==> src/rtl/rst_seq_pkg.sv <==
// rst_seq_pkg: shared types and defaults for the reset sequencer.
//   rst_seq_state_t     - sequencer state encoding
//   DEF_*_CYCLES        - default stretch / debounce / timeout lengths
//   CUR_STAGE_W         - width of the cur_stage_o stage index
package rst_seq_pkg;

  typedef enum logic [2:0] {
    ST_HOLD,
    ST_RELEASE,
    ST_WAIT_ACK,
    ST_DONE,
    ST_ERROR
  } rst_seq_state_t;

  localparam int DEF_STRETCH_CYCLES  = 16;
  localparam int DEF_DEBOUNCE_CYCLES = 4;
  localparam int DEF_TIMEOUT_CYCLES  = 256;
  localparam int CUR_STAGE_W         = 4;

endpackage

==> src/rtl/rst_debounce.sv <==
// rst_debounce: two-flop synchronizer followed by a consecutive-high counter.
// level goes high once DEBOUNCE_CYCLES consecutive synchronized high samples
// have been seen and stays high until the first synchronized low sample.
//   sys_clock_0 - clock
//   reset_0     - synchronous active-high reset (clears sync flops and count)
//   async_in    - asynchronous raw request
//   level       - qualified request level
module rst_debounce
  import rst_seq_pkg::*;
#(
  parameter int DEBOUNCE_CYCLES = DEF_DEBOUNCE_CYCLES
) (
  input  logic sys_clock_0,
  input  logic reset_0,
  input  logic async_in,
  output logic level
);

  logic       sync_q1;
  logic       sync_q2;
  logic [7:0] high_cnt;

  always_ff @(posedge sys_clock_0) begin
    if (reset_0) begin
      sync_q1  <= 1'b0;
      sync_q2  <= 1'b0;
      high_cnt <= '0;
    end else begin
      sync_q1 <= async_in;
      sync_q2 <= sync_q1;
      if (!sync_q2)
        high_cnt <= '0;
      else if (high_cnt != 8'(DEBOUNCE_CYCLES))
        high_cnt <= high_cnt + 8'd1;   // saturate at the qualify threshold
    end
  end

  assign level = (high_cnt == 8'(DEBOUNCE_CYCLES));

endmodule

==> src/rtl/reset_sequencer.sv <==
// reset_sequencer: releases NUM_STAGES reset outputs one at a time, each
// waiting for its stage acknowledge before the next is released.
// Optional feature macro: RST_SEQ_TIMEOUT_EN enables the per-stage
// acknowledge timeout and the ERROR state; otherwise seq_error_o is 0.
//   sys_clock_0  - clock
//   reset_0      - synchronous active-high master reset
//   ext_rst_req  - asynchronous reset button request (debounced internally)
//   stage_ack_i  - per-stage ready acknowledges
//   stage_rst_o  - per-stage active-high resets
//   seq_done_o   - all stages released and acknowledged
//   seq_error_o  - acknowledge timeout occurred
//   cur_stage_o  - stage being released; NUM_STAGES when done
//
// state    | meaning
// ---------+-----------------------------------------------------------
// HOLD     | all stages in reset, stretch counter running
// RELEASE  | drop reset of stage cur_stage_o on this edge
// WAIT_ACK | wait for stage_ack_i[cur_stage_o] (optionally with timeout)
// DONE     | all stages out of reset, seq_done_o high
// ERROR    | ack timeout; all stages back in reset, seq_error_o high
module reset_sequencer
  import rst_seq_pkg::*;
#(
  parameter int NUM_STAGES      = 3,
  parameter int STRETCH_CYCLES  = DEF_STRETCH_CYCLES,
  parameter int DEBOUNCE_CYCLES = DEF_DEBOUNCE_CYCLES,
  parameter int TIMEOUT_CYCLES  = DEF_TIMEOUT_CYCLES
) (
  input  logic                   sys_clock_0,
  input  logic                   reset_0,
  input  logic                   ext_rst_req,
  input  logic [NUM_STAGES-1:0]  stage_ack_i,
  output logic [NUM_STAGES-1:0]  stage_rst_o,
  output logic                   seq_done_o,
  output logic                   seq_error_o,
  output logic [CUR_STAGE_W-1:0] cur_stage_o
);

  rst_seq_state_t        state;
  logic [15:0]           stretch_cnt;
  logic                  req_db;
  logic [NUM_STAGES-1:0] cur_mask;
  logic                  ack_cur;
  logic                  last_stage;

  rst_debounce #(
    .DEBOUNCE_CYCLES(DEBOUNCE_CYCLES)
  ) u_debounce (
    .sys_clock_0(sys_clock_0),
    .reset_0    (reset_0),
    .async_in   (ext_rst_req),
    .level      (req_db)
  );

  // One-hot select of the current stage; avoids indexing with a 4-bit
  // index into a possibly narrower vector.
  always_comb begin
    cur_mask = '0;
    for (int i = 0; i < NUM_STAGES; i++)
      if (cur_stage_o == CUR_STAGE_W'(i))
        cur_mask[i] = 1'b1;
  end

  assign ack_cur    = |(stage_ack_i & cur_mask);
  assign last_stage = (cur_stage_o == CUR_STAGE_W'(NUM_STAGES - 1));

`ifdef RST_SEQ_TIMEOUT_EN
  logic [15:0] to_cnt;
`else
  assign seq_error_o = 1'b0;
`endif

  always_ff @(posedge sys_clock_0) begin
    // reset_0 and a debounced request have the same effect, and both
    // override any acknowledge arriving on the same edge.
    if (reset_0 || req_db) begin
      state       <= ST_HOLD;
      stage_rst_o <= '1;
      seq_done_o  <= 1'b0;
      cur_stage_o <= '0;
      stretch_cnt <= '0;
`ifdef RST_SEQ_TIMEOUT_EN
      to_cnt      <= '0;
      seq_error_o <= 1'b0;
`endif
    end else begin
      case (state)
        ST_HOLD: begin
          stage_rst_o <= '1;
          if (stretch_cnt == 16'(STRETCH_CYCLES)) begin
            state       <= ST_RELEASE;
            cur_stage_o <= '0;
            stretch_cnt <= '0;
          end else begin
            stretch_cnt <= stretch_cnt + 16'd1;
          end
        end
        ST_RELEASE: begin
          stage_rst_o <= stage_rst_o & ~cur_mask;
          state       <= ST_WAIT_ACK;
`ifdef RST_SEQ_TIMEOUT_EN
          to_cnt      <= '0;
`endif
        end
        ST_WAIT_ACK: begin
          if (ack_cur) begin
            cur_stage_o <= cur_stage_o + CUR_STAGE_W'(1);
            state       <= last_stage ? ST_DONE : ST_RELEASE;
          end
`ifdef RST_SEQ_TIMEOUT_EN
          else if (to_cnt == 16'(TIMEOUT_CYCLES - 1)) begin
            state       <= ST_ERROR;
            stage_rst_o <= '1;
            seq_error_o <= 1'b1;
          end else begin
            to_cnt <= to_cnt + 16'd1;
          end
`endif
        end
        ST_DONE: begin
          seq_done_o  <= 1'b1;
          stage_rst_o <= '0;
        end
`ifdef RST_SEQ_TIMEOUT_EN
        ST_ERROR: begin
          seq_error_o <= 1'b1;
          stage_rst_o <= '1;
        end
`endif
        default: begin
          state       <= ST_HOLD;
          stage_rst_o <= '1;
        end
      endcase
    end
  end

endmodule

==> config.mk <==
export PLATFORM = ihp-sg13g2
export DESIGN_NAME = reset_sequencer
export DESIGN_NICKNAME = d
export VERILOG_FILES = /design/src/rtl/rst_seq_pkg.sv /design/src/rtl/rst_debounce.sv /design/src/rtl/reset_sequencer.sv
export SDC_FILE = /design/constraint.sdc
export NUM_CORES = 1
export LEC_CHECK = 0
export ABC_AREA = 1
export ABC_CLOCK_PERIOD_IN_PS = 1300
export BUFFER_PORTS_ARGS = -buffer_cell sg13g2_buf_1
export CAP_MARGIN = 5
export CORE_UTILIZATION = 50
export CTS_CLUSTER_DIAMETER = 60
export CTS_CLUSTER_SIZE = 4
export DETAILED_ROUTE_END_ITERATION = 10
export GPL_ROUTABILITY_DRIVEN = 1
export MAX_ROUTING_LAYER = Metal4
export PLACE_DENSITY = 0.76
export SYNTH_ARGS = -nofsm -noshare
export SYNTH_HDL_FRONTEND = slang
export SYNTH_HIERARCHICAL = 1
export SYNTH_SLANG_ARGS = --single-unit
==> constraint.sdc <==
create_clock -name sys_clock_0 -period 1.3 [get_ports sys_clock_0]
set_input_delay 0.26 -clock sys_clock_0 [delete_from_list [all_inputs] [get_ports sys_clock_0]]
set_output_delay 0.26 -clock sys_clock_0 [all_outputs]
set_load 0.01 [all_outputs]
==> results of run 1 <==
==> layout make-up <==
cell class,count,area share
Sequential cell,36,0.4641
Multi-Input combinational cell,126,0.3064
Timing Repair Buffer,37,0.07743
Tie cell,37,0.07031
Inverter,26,0.04181
Clock buffer,9,0.03420
Clock inverter,4,0.005701
==> state kept, by name, indices dropped and copies added (netlist names) <==
name / count
seq_done_o: 1
cur_stage_o: 4
u_debounce/sync_q1: 1
state: 2
u_debounce/sync_q2: 1
stretch_cnt: 16
stage_rst_o: 3
u_debounce/high_cnt: 8
==> cells in the final DEF, fill, tap and decap left out, drive strengths merged <==
cell type / count
inv: 30
nor4: 4
tiehi: 36
nand4: 3
nor2: 33
tielo: 1
a21oi: 8
dfrbpq: 36
buf: 46
nand2b: 3
o21ai: 11
nand3: 11
nor3: 23
and2: 3
and3: 3
nor2b: 6
a221oi: 1
nand2: 17
==> metal layers <==
layer | vias to the layer above | share of wire
Metal1 | 794 | -
Metal2 | 594 | 0.53
Metal3 | 25 | 0.43
Metal4 | 0 | 0.032
Metal5 | - | 0
==> cell families (layout without fill, tap and decap cells) <==
family	Yosys count	after routing	synth area share
AO/OA/AOI/OAI	20	20	0.06013
AND/OR/NAND/NOR	106	106	0.3071
flip-flops	36	36	0.5674
other	3	37	0.007005
buffers and inverters	29	76	0.05838
==> cells in the mapped netlist (2+ instances only) <==
cell type	n
nor3_1	18
o21ai_1	11
nor4_1	4
nor2b_1	4
tiehi	2
nor2b_2	2
nand2_1	14
nand2_2	3
and2_1	3
nor3_2	5
nand3_1	11
nand2b_1	2
buf_1	3
a21oi_1	8
inv_1	24
dfrbpq_1	36
nand4_1	3
nor2_1	33
and3_1	3
==> what timing repair did <==
item | in CTS | in global routing
endpoints found under the setup margin | 2 | 10
pin swaps | 0 | 4
setup buffers | 7 | 7
gates resized for setup | 0 | 12
==> through the flow <==
stage	cell area [um^2]	TNS [ns]	total power [W]	hold slack, ns	util
after detailed placement	3542	0	0.001558	0.2543	0.5988
after CTS	3745	0	0.002076	0.1794	0.6331
final	3819	-0.002438	0.002063	0.1853	0.6457
after global placement	3542	0	0.001557	0.2493	0.5988
after global routing	3819	-0.3383	0.002132	0.1594	0.6457
after floorplan	3358	-0.08471	0.001546	0.2432	-
==> worst paths after layout <==
kind | start | slack [ns] | depth (start not counted) | endpoint
worst max-delay path | state[0]$_SDFFE_PP0P_ | -0.002 | 11 | stretch_cnt[14]$_SDFFE_PP0P_
worst max register to register | state[0]$_SDFFE_PP0P_ | -0.002 | 11 | stretch_cnt[14]$_SDFFE_PP0P_
worst min-delay path | ext_rst_req | 0.19 | 2 | u_debounce/sync_q1$_SDFF_PP0_
worst min register to register | u_debounce/sync_q1$_SDFF_PP0_ | 0.27 | 1 | u_debounce/sync_q2$_SDFF_PP0_
==> power by group <==
| group | total, W | internal [W] | switching (W) |
|---|---|---|---|
| sequential | 0.00150 | 0.00149 | 0.00000421 |
| clock | 0.000519 | 0.000262 | 0.000256 |
| combinational | 0.0000451 | 0.0000129 | 0.0000322 |
| total | 0.00206 | 0.00177 | 0.000293 |
==> worst max-delay path, cell delays in order (launching register included) <==
cell,delay [ns]
dfrbpq_2,0.20
inv_4,0.04
nand2_2,0.06
nor3_2,0.08
nand4_1,0.15
nor3_2,0.11
nand3_1,0.12
nor3_2,0.14
buf_1,0.12
nand2_2,0.06
nand2b_2,0.03
nor2b_2,0.09
==> summary.txt, run 1 <==
H-tree lvl count: 3
Max-fanout violation count: 0
N_diodes: 0
Pre-CTS worst setup slack: 0.001007 ns
Area occupied by registers: 1773 um^2
CTS Buf Count: 9
Pre-antenna DRT Iters: 4
Die area: 12960 um^2
Routing usage on Metal3: 0.08564
Top-area cell type share of the netlist area: 0.5674
CTS sink cnt: 36
Status: complete, but fails checks
Area growth syn-to-layout: 22.88%
Port bufs: 13
Startpoint types: register
Hold_buf cts: 0
Die X: 113.8 um
CP Capture Type: register
Clk root buf: buf_4
Worst min path class: in -> reg
Synth area leaders: dfrbpq_1, nor2_1, nor3_1
Metal4 usage: 0
Failing checks: setup timing
Final worst slack: -0.002438 ns
Detailed-route DRC error count: 0
Layout Nets: 279
GRT Util Overall: 0.07731
Worst EP arrival: 1.41 ns
Fmax: 0.7678 GHz
Share of cells above drive strength 1: 0.1382
WL Metal3: 1.966 mm
Routed WL: 4.529 mm
First-pass GRT wire length: 7.740 mm
CORE AREA: 5915 um^2
Mean Syn Cell Area: 16.02 um^2
Number of synthesized register bits: 36
GR Layer Usage Metal2: 0.1437
Clock skew: 0.004357 ns
Clock-pin slew on the worst setup and hold paths: 0.04 ns
Total congestion overflow: 0
Rows: 20
Filler cells: 323
Routed length on Metal4: 146 um
Multi-input logic area: 1170 um^2
Max-slew violations: 0
Initial DRC Count: 84
Vert. Die Dim: 113.8 um
Worst Max-Slew Pin Slew: 0.2252 ns
Placed cell count: 252
Largest net degree at the start of global routing: 9
Max_slew headroom: 0.9102
Synth Cell Area: 3108 um^2
Most area-hungry cell type in the Yosys netlist: dfrbpq_1
Post-Syn Instances: 194
Pwr Density: 540.1 nW/um^2
Max_cap viols: 0
Final critical-path required period: 1.302 ns
Metal2 wire length: 2.415 mm
Critical path required time: 1.41 ns
Wire length per cell: 16.47 um
Dpl hpwl: 3.366 mm
Hold Violations, Final: 0
Clock latency on the worst-skew pair: 0.22 ns
CP Max Fanout: 4
GR peak layer: Metal2
RSZ-0062 raised after global routing: true
Vias post-DR: 1413
Initial Util: 0.5255
Main synth FF type: dfrbpq_1
Initial antenna violation count: 0
Maximum vdd drop: 3.626 mV
Final ANT Viol Nets: 0
Final setup fails: 1
CTS tree: built
Vias per inst: 5.138
Worst setup path class: reg -> reg
N_taps: 0
GP Congestion: 0.5743
Clock buffer depth: 2
Synth warn: 4
Final Non-Filler Cells: 275
Sequential area share after synthesis: 0.5674
Leakage: 142.3 nW
Tcrit/Tclk final: 1.002
Io pins: 15
Vias in the first global route: 1445
Cell variety after synth: 24
(Power assumes the default switching activity.)
==> inputs of run 2 (changes only) <==
BUFFER_PORTS_ARGS = -buffer_cell sg13g2_buf_2   (was -buffer_cell sg13g2_buf_1)
==> run 2 against run 1 <==
Net effect:
- non-clock buffer count rose by 3
- the run still ends with setup timing unresolved
- design area up 0.76%
- worst setup slack got worse by 0.010 ns
- critical endpoint unchanged
==> summary.txt, run 2 (synthesized netlist as in run 1, its figures left out) <==
Status: complete, but fails checks
Failing checks: setup timing
Clk root buf: buf_4
Total congestion overflow: 0 (unchanged)
Metal2 wire length: 2.459 mm (+1.8%)
CTS Buf Count: 9 (unchanged)
Net Sw Frac: 0.1377 (-0.004140)
Worst EP arrival: 1.42 ns (about the same)
Setup crit end: stretch_cnt[14]$_SDFFE_PP0P_
Commonest non-fill, non-tap cell in the layout: tiehi
Final setup fails: 2 (+1)
Final critical-path required period: 1.313 ns (+0.01046 ns)
Tcrit/Tclk final: 1.010 (+0.008050)
Final worst slack: -0.01290 ns (-0.01046 ns)
Placed cell count: 255 (+1.2%)
Clock latency on the worst-skew pair: 0.22 ns (about the same)
Final Non-Filler Cells: 278 (+1.1%)
CORE AREA: 5915 um^2 (unchanged)
Worst Max-Slew Pin Slew: 0.2399 ns (+0.01462 ns)
Commonest non-fill, non-tap cells in the layout: tiehi, dfrbpq_1, nor2_1, inv_1, buf_1
Worst Reg-to-Reg Cells: 11 (unchanged)
CP Max Fanout: 5 (+1)
Initial antenna violation count: 0 (unchanged)
Seq pwr share: 0.729 (+0.002)
Io pins: 15 (unchanged)
Die X: 113.8 um (unchanged)
FF-to-FF End: stretch_cnt[14]$_SDFFE_PP0P_
Leakage: 145.6 nW (+2.3%)
Worst min path class: in -> reg
Initial Util: 0.5255 (unchanged)
Vert. Die Dim: 113.8 um (unchanged)
Vias post-DR: 1343 (-5.0%)
Routed length on Metal4: 40 um (-73%)
Port bufs: 13 (unchanged)
P_sw: 0.0002831 W (-3.3%)
Logic pwr share: 0.023 (about the same)
Clock-pin slew on the worst setup and hold paths: 0.04 ns (about the same)
Routed WL: 4.361 mm (-3.7%)
GR Layer Usage Metal2: 0.1373 (-0.006377)
Clock buffer depth: 2 (unchanged)
Share of cells above drive strength 1: 0.1763 (+0.03808)
Pwr Density: 534.2 nW/um^2 (-1.1%)
Area growth syn-to-layout: 23.82%
Dpl hpwl: 3.263 mm (-3.1%)
Largest net degree at the start of global routing: 9 (unchanged)
Rows: 20 (unchanged)
GR peak layer: Metal2
First-pass GRT wire length: 7.293 mm (-5.8%)
Critical path required time: 1.40 ns (about the same)
Routing usage on Metal3: 0.08136 (-0.004282)
Worst setup path class: reg -> reg
Maximum vdd drop: 5.545 mV (+53%)
HP Start: reset_0
Internal: 0.001773 W (+0.14%)
Initial DRC Count: 34 (-60%)
Vias per inst: 4.831 (-6.0%)
Hold Violations, Final: 0 (unchanged)
Final ANT Viol Nets: 0 (unchanged)
Crit. Startpoint: state[1]$_SDFFE_PP0P_
Pre-antenna DRT Iters: 4 (unchanged)
Worst r2r src: state[1]$_SDFFE_PP0P_
N_taps: 0 (unchanged)
GP Congestion: 0.5737 (-0.10%)
Clock skew: 0.004401 ns (+0.00004384 ns)
Share of total power in the clock network: 0.248 (-0.003)
Metal4 usage: 0.001125 (+0.001125)
Reg2reg setup slack: -0.01 ns (about the same)
Worst Hold Slack: 0.1706 ns (-0.01474 ns)
Wire length per cell: 15.69 um (-4.7%)
Fmax: 0.7617 GHz (-0.80%)
N_diodes: 0 (unchanged)
Largest registers: stretch_cnt: 16 flops, u_debounce/high_cnt: 8 flops, cur_stage_o: 4 flops
Max_slew headroom: 0.9043 (-0.005832)
CTS tree: built
Detailed-route DRC error count: 0 (unchanged)
GRT Util Overall: 0.07402 (-0.003282)
H-tree lvl count: 3 (unchanged)
Largest Register: stretch_cnt
Max-slew violations: 0 (unchanged)
Die area: 12960 um^2 (unchanged)
WL Metal3: 1.861 mm (-5.3%)
RSZ-0062 raised after global routing: true
Max FFs per register: 16 (unchanged)
Startpoint types: register
CTS sink cnt: 36 (unchanged)
Max-fanout violation count: 0 (unchanged)
Layout Nets: 282 (+1.1%)
Vias in the first global route: 1377 (-4.7%)
Max_cap viols: 0 (unchanged)
CP Capture Type: register
run 2: changes by cell type in the layout (fill, tap and decap cells not counted), sizes merged:
cell / previous run / this run
buf: 46 / 49
run 2: metal layers:
layer | share of wire | up-vias
Metal5 | 0 | -
Metal4 | 0.0092 | 0
Metal3 | 0.43 | 8
Metal2 | 0.56 | 543
Metal1 | - | 792
run 2: worst max-delay path, cell delays in order, from the launching register on:
cell and delay [ns]:
dfrbpq_2 0.21, inv_8 0.03, nand2_2 0.05, nor3_2 0.09, nand4_1 0.17, nor3_2 0.13
nand3_1 0.12, nor3_2 0.10, buf_2 0.12, nand2_2 0.06, nand2b_2 0.03, nor2b_2 0.09
run 2: timing repair:
action | 4_1_cts | 5_1_grt
endpoints found under the hold margin | 0 | 0
setup buffers | 10 | 4
gates resized for setup | 1 | 10
hold buffers | 0 | 0
setup endpoints to repair | 2 | 10
pin swaps | 3 | 5
run 2: worst min-delay path by stage:
stage / endpoint / slack (ns) / cells past startpoint
floorplan: u_debounce/sync_q2$_SDFF_PP0_ / 0.24 / 1
global placement: u_debounce/sync_q2$_SDFF_PP0_ / 0.25 / 1
detailed placement: u_debounce/sync_q2$_SDFF_PP0_ / 0.25 / 1
CTS: u_debounce/sync_q1$_SDFF_PP0_ / 0.16 / 2
global route: u_debounce/sync_q2$_SDFF_PP0_ / 0.15 / 2
finish: u_debounce/sync_q1$_SDFF_PP0_ / 0.17 / 2
run 2: final cells by class:
class | count | area (um^2)
Clock inverter | 4 | 21.77
Clock buffer | 9 | 130.6
Fill cell | 297 | 2067
Sequential cell | 36 | 1771
Timing Repair Buffer | 40 | 319.3
Tie cell | 37 | 268.5
Multi-Input combinational cell | 126 | 1178
Inverter | 26 | 159.7
run 2: power groups by stage:
stage	Clock, W	Combinational [W]	Sequential (W)
floorplan	0	0.0000316	0.00151
global placement	0	0.0000451	0.00151
detailed placement	0	0.0000451	0.00151
CTS	0.000531	0.0000453	0.00150
global route	0.000585	0.0000556	0.00150
finish	0.000509	0.0000478	0.00150
run 2: per-stage QoR:
step	util	power, W	worst slack, ns	cell area (um^2)	setup TNS [ns]
after floorplan	-	0.001546	-0.04356	3358	-0.08471
after global placement	0.6049	0.001559	0.05752	3578	0
after detailed placement	0.6049	0.001560	-0.01698	3578	-0.02722
after CTS	0.6433	0.002074	-0.008676	3805	-0.009703
after global routing	0.6506	0.002137	-0.08197	3848	-0.2946
final	0.6506	0.002056	-0.01290	3848	-0.01833
==> inputs of run 3 (changes only) <==
SYNTH_HIERARCHICAL = default   (was 1)
==> run 3 against run 2 <==
Net effect:
- the flow now finishes without violations
- utilization decreased by 0.31 points
- critical path depth decreased by 1
- clock power increased by 8.6%
- synthesized cell count unchanged
- design area decreased by 1.1%
- maximum frequency increased by 4.0%
- register-to-register slack improved by 0.05 ns
- hold slack got worse by 0.0021 ns
- routed wire length increased by 0.73%
- clock skew increased by 0.0026 ns
- total power increased by 2.5%
- critical path type unchanged
- largest cell class unchanged
- largest power group unchanged
==> summary.txt, run 3 <==
Post-Syn Instances: 194 (unchanged)
First-pass GRT wire length: 7.300 mm (about the same)
Layout Nets: 278 (-1.4%)
Max FFs per register: 16 (unchanged)
Final critical-path required period: 1.262 ns (-0.05077 ns)
Tcrit/Tclk final: 0.9709 (-0.03905)
N_diodes: 0 (unchanged)
Max_cap viols: 0 (unchanged)
Share of cells above drive strength 1: 0.1552 (-0.02102)
Detailed-route DRC error count: 0 (unchanged)
Worst EP arrival: 1.36 ns (-0.06 ns)
Total congestion overflow: 0 (unchanged)
CP max stage delay: 0.19 ns (-0.02 ns)
CP Capture Type: register
Number of synthesized register bits: 36 (unchanged)
Clk root buf: buf_4
Wire length per cell: 15.86 um (+1.1%)
Mean Syn Cell Area: 15.83 um^2 (-1.2%)
Seq pwr share: 0.711 (-0.018)
Area growth syn-to-layout: 23.92% (about the same)
Initial antenna violation count: 0 (unchanged)
Synth Cell Area: 3072 um^2 (-1.2%)
Max-fanout violation count: 0 (unchanged)
Initial DRC Count: 59 (+74%)
Placed cell areas: 3516 um^2 (-1.7%)
Critical path required time: 1.40 ns (about the same)
Top-area cell type share of the netlist area: 0.5741 (+0.006710)
Fmax: 0.7923 GHz (+4.0%)
Clock skew: 0.006985 ns (+0.002585 ns)
Vert. Die Dim: 113.4 um (-0.40%)
Routed WL: 4.393 mm (+0.73%)
Leakage: 142.4 nW (-2.2%)
Ordered list of cells on the worst path: nand2_2 > nor2_2 > nand4_1 > nor3_2 > nand4_1 > nor3_2 > buf_1 > nand2_2 > nand2_1 > nor2b_2
Net Sw Frac: 0.1445 (+0.006775)
Vias in the first global route: 1364 (-0.94%)
Max-slew violations: 0 (unchanged)
Port bufs: 13 (unchanged)
Worst min path class: in -> reg
WL Metal3: 1.709 mm (-8.2%)
Most area-hungry cell type in the Yosys netlist: dfrbpq_1
CTS sink cnt: 36 (unchanged)
Main synth FF type: dfrbpq_1
Clock-pin slew on the worst setup and hold paths: 0.04 ns (about the same)
Clock buffer depth: 2 (unchanged)
Logic pwr share: 0.026 (+0.003)
GP Congestion: 0.5811 (+1.3%)
Largest net degree at the start of global routing: 9 (unchanged)
Commonest non-fill, non-tap cells in the layout: tiehi, dfrbpq_1, inv_1, nor2_1, buf_1
GRT Util Overall: 0.07181 (-0.002214)
Die area: 12860 um^2 (-0.81%)
Vias per inst: 4.834 (about the same)
Worst setup path class: reg -> reg
Sequential area share after synthesis: 0.5741 (+0.006710)
Final setup fails: 0 (-2)
Maximum vdd drop: 2.913 mV (-47%)
Routed length on Metal4: 32 um (-20%)
Dpl hpwl: 3.416 mm (+4.7%)
Max_slew headroom: 0.8839 (-0.02044)
P_sw: 0.0003045 W (+7.6%)
Largest registers: stretch_cnt: 16 flops, u_debounce.high_cnt: 8 flops, cur_stage_o: 4 flops
Pwr Density: 553.7 nW/um^2 (+3.6%)
Final ANT Viol Nets: 0 (unchanged)
CORE AREA: 5879 um^2 (-0.61%)
Startpoint types: register
Pre-antenna DRT Iters: 4 (unchanged)
Metal2 wire length: 2.650 mm (+7.8%)
Largest Register: stretch_cnt
Die X: 113.4 um (-0.40%)
Rows: 20 (unchanged)
RSZ-0062 raised after global routing: true
Setup TNS: 0 ns (+0.01833 ns)
Io pins: 15 (unchanged)
N_taps: 0 (unchanged)
CTS tree: built
Clock latency on the worst-skew pair: 0.22 ns (about the same)
CP Max Fanout: 3 (-2)
Count leader, synth: dfrbpq_1
Hold Violations, Final: 0 (unchanged)
CP max-delay cell: dfrbpq_2
Commonest cells in the synthesized netlist: dfrbpq_1, nor2_1, inv_1
Commonest non-fill, non-tap cell in the layout: tiehi
Internal: 0.001803 W (+1.7%)
Synth warn: 1 (-3)
Worst Max-Slew Pin Slew: 0.2911 ns (+0.05125 ns)
Share of total power in the clock network: 0.262 (+0.014)
Vias post-DR: 1339 (-0.30%)
Cell variety after synth: 24 (unchanged)
Initial Util: 0.5225 (-0.002929)
Final core occ: 0.6475 (-0.003082)
Status: finished clean
Synth area leaders: dfrbpq_1, nor2_1, nand2_1
H-tree lvl count: 3 (unchanged)
CTS Buf Count: 9 (unchanged)
Cell area after layout: 3807 um^2 (-1.1%)
==> run 3: cell types whose count changed after synthesis, sizes merged, moves of 2 or more <==
cell,change
nand3,-2
xnor2,+2
nand2,+7
o21ai,-2
xor2,+2
a21oi,+2
nor3,-6
==> run 3: cell families (layout without fill, tap and decap cells) <==
logic type | count (synthesis) | in the layout | synth area share
simple gates | 102 | 102 | 0.2877
flops | 36 | 36 | 0.5741
buf+inv | 30 | 78 | 0.05493
compound gates | 20 | 20 | 0.05965
xor+xnor | 4 | 4 | 0.01890
other cells | 2 | 37 | 0.004725
==> run 3: routing by layer <==
metal / up-vias / share of wire / track usage
Metal3: 8 / 0.39 / 0.07767
Metal4: 0 / 0.0073 / 0
Metal5: - / 0 / -
Metal2: 552 / 0.60 / 0.1359
Metal1: 779 / - / -
==> run 3: repair_timing <==
action                                 in CTS  in global routing
hold buffers                                0                  0
setup buffers                               5                  5
pin swaps                                   5                  5
resized for setup                           3                  7
setup endpoints to repair                   3                  8
endpoints found under the hold margin       0                  0
==> run 3: per-stage QoR <==
| stage | hold slack, ns | total power (W) | std cells | worst slack (ns) |
|---|---|---|---|---|
| floorplan | 0.2432 | 0.001553 | 229 | -0.03136 |
| global placement | 0.2480 | 0.001569 | 251 | 0.05229 |
| detailed placement | 0.2498 | 0.001569 | 251 | -0.001727 |
| CTS | 0.1609 | 0.002117 | 272 | -0.006667 |
| global route | 0.1604 | 0.002181 | 277 | -0.06750 |
| finish | 0.1685 | 0.002108 | 277 | 0.03787 |
==> run 3: final cells by class <==
type / count / area (um^2)
clock buffers: 12 / 152.4
clock inverters: 4 / 21.77
fillers: 307 / 2072
flip-flops and latches: 36 / 1769
repair buffers: 35 / 281.2
multi-input cells: 126 / 1167
inverters: 27 / 147.0
tie cells: 37 / 268.5
==> run 3: final timing paths <==
path	end	slack, ns	start	cells after the start
worst max-delay path	stretch_cnt[15]$_SDFFE_PP0P_	0.04	stretch_cnt[2]$_SDFFE_PP0P_	10
worst min-delay path	u_debounce.sync_q1$_SDFF_PP0_	0.17	reset_0	2
worst min register to register	u_debounce.sync_q2$_SDFF_PP0_	0.27	u_debounce.sync_q1$_SDFF_PP0_	1
worst max register to register	stretch_cnt[15]$_SDFFE_PP0P_	0.04	stretch_cnt[2]$_SDFFE_PP0P_	10
==> run 3: worst max-delay path: cells and delay by family, from the launching register on <==
family | cells | cell delay (ns)
AND/OR/NAND/NOR | 9 | 0.83
flip-flops | 1 | 0.19
buffers and inverters | 1 | 0.12
==> run 3: power by group through the flow <==
| stage | Clock, W | Sequential, W | Combinational, W |
|---|---|---|---|
| final | 0.000553 | 0.00150 | 0.0000555 |
| after global routing | 0.000618 | 0.00150 | 0.0000653 |
| after CTS | 0.000566 | 0.00150 | 0.0000535 |
| after detailed placement | 0 | 0.00152 | 0.0000533 |
| after global placement | 0 | 0.00152 | 0.0000529 |
| after floorplan | 0 | 0.00152 | 0.0000352 |
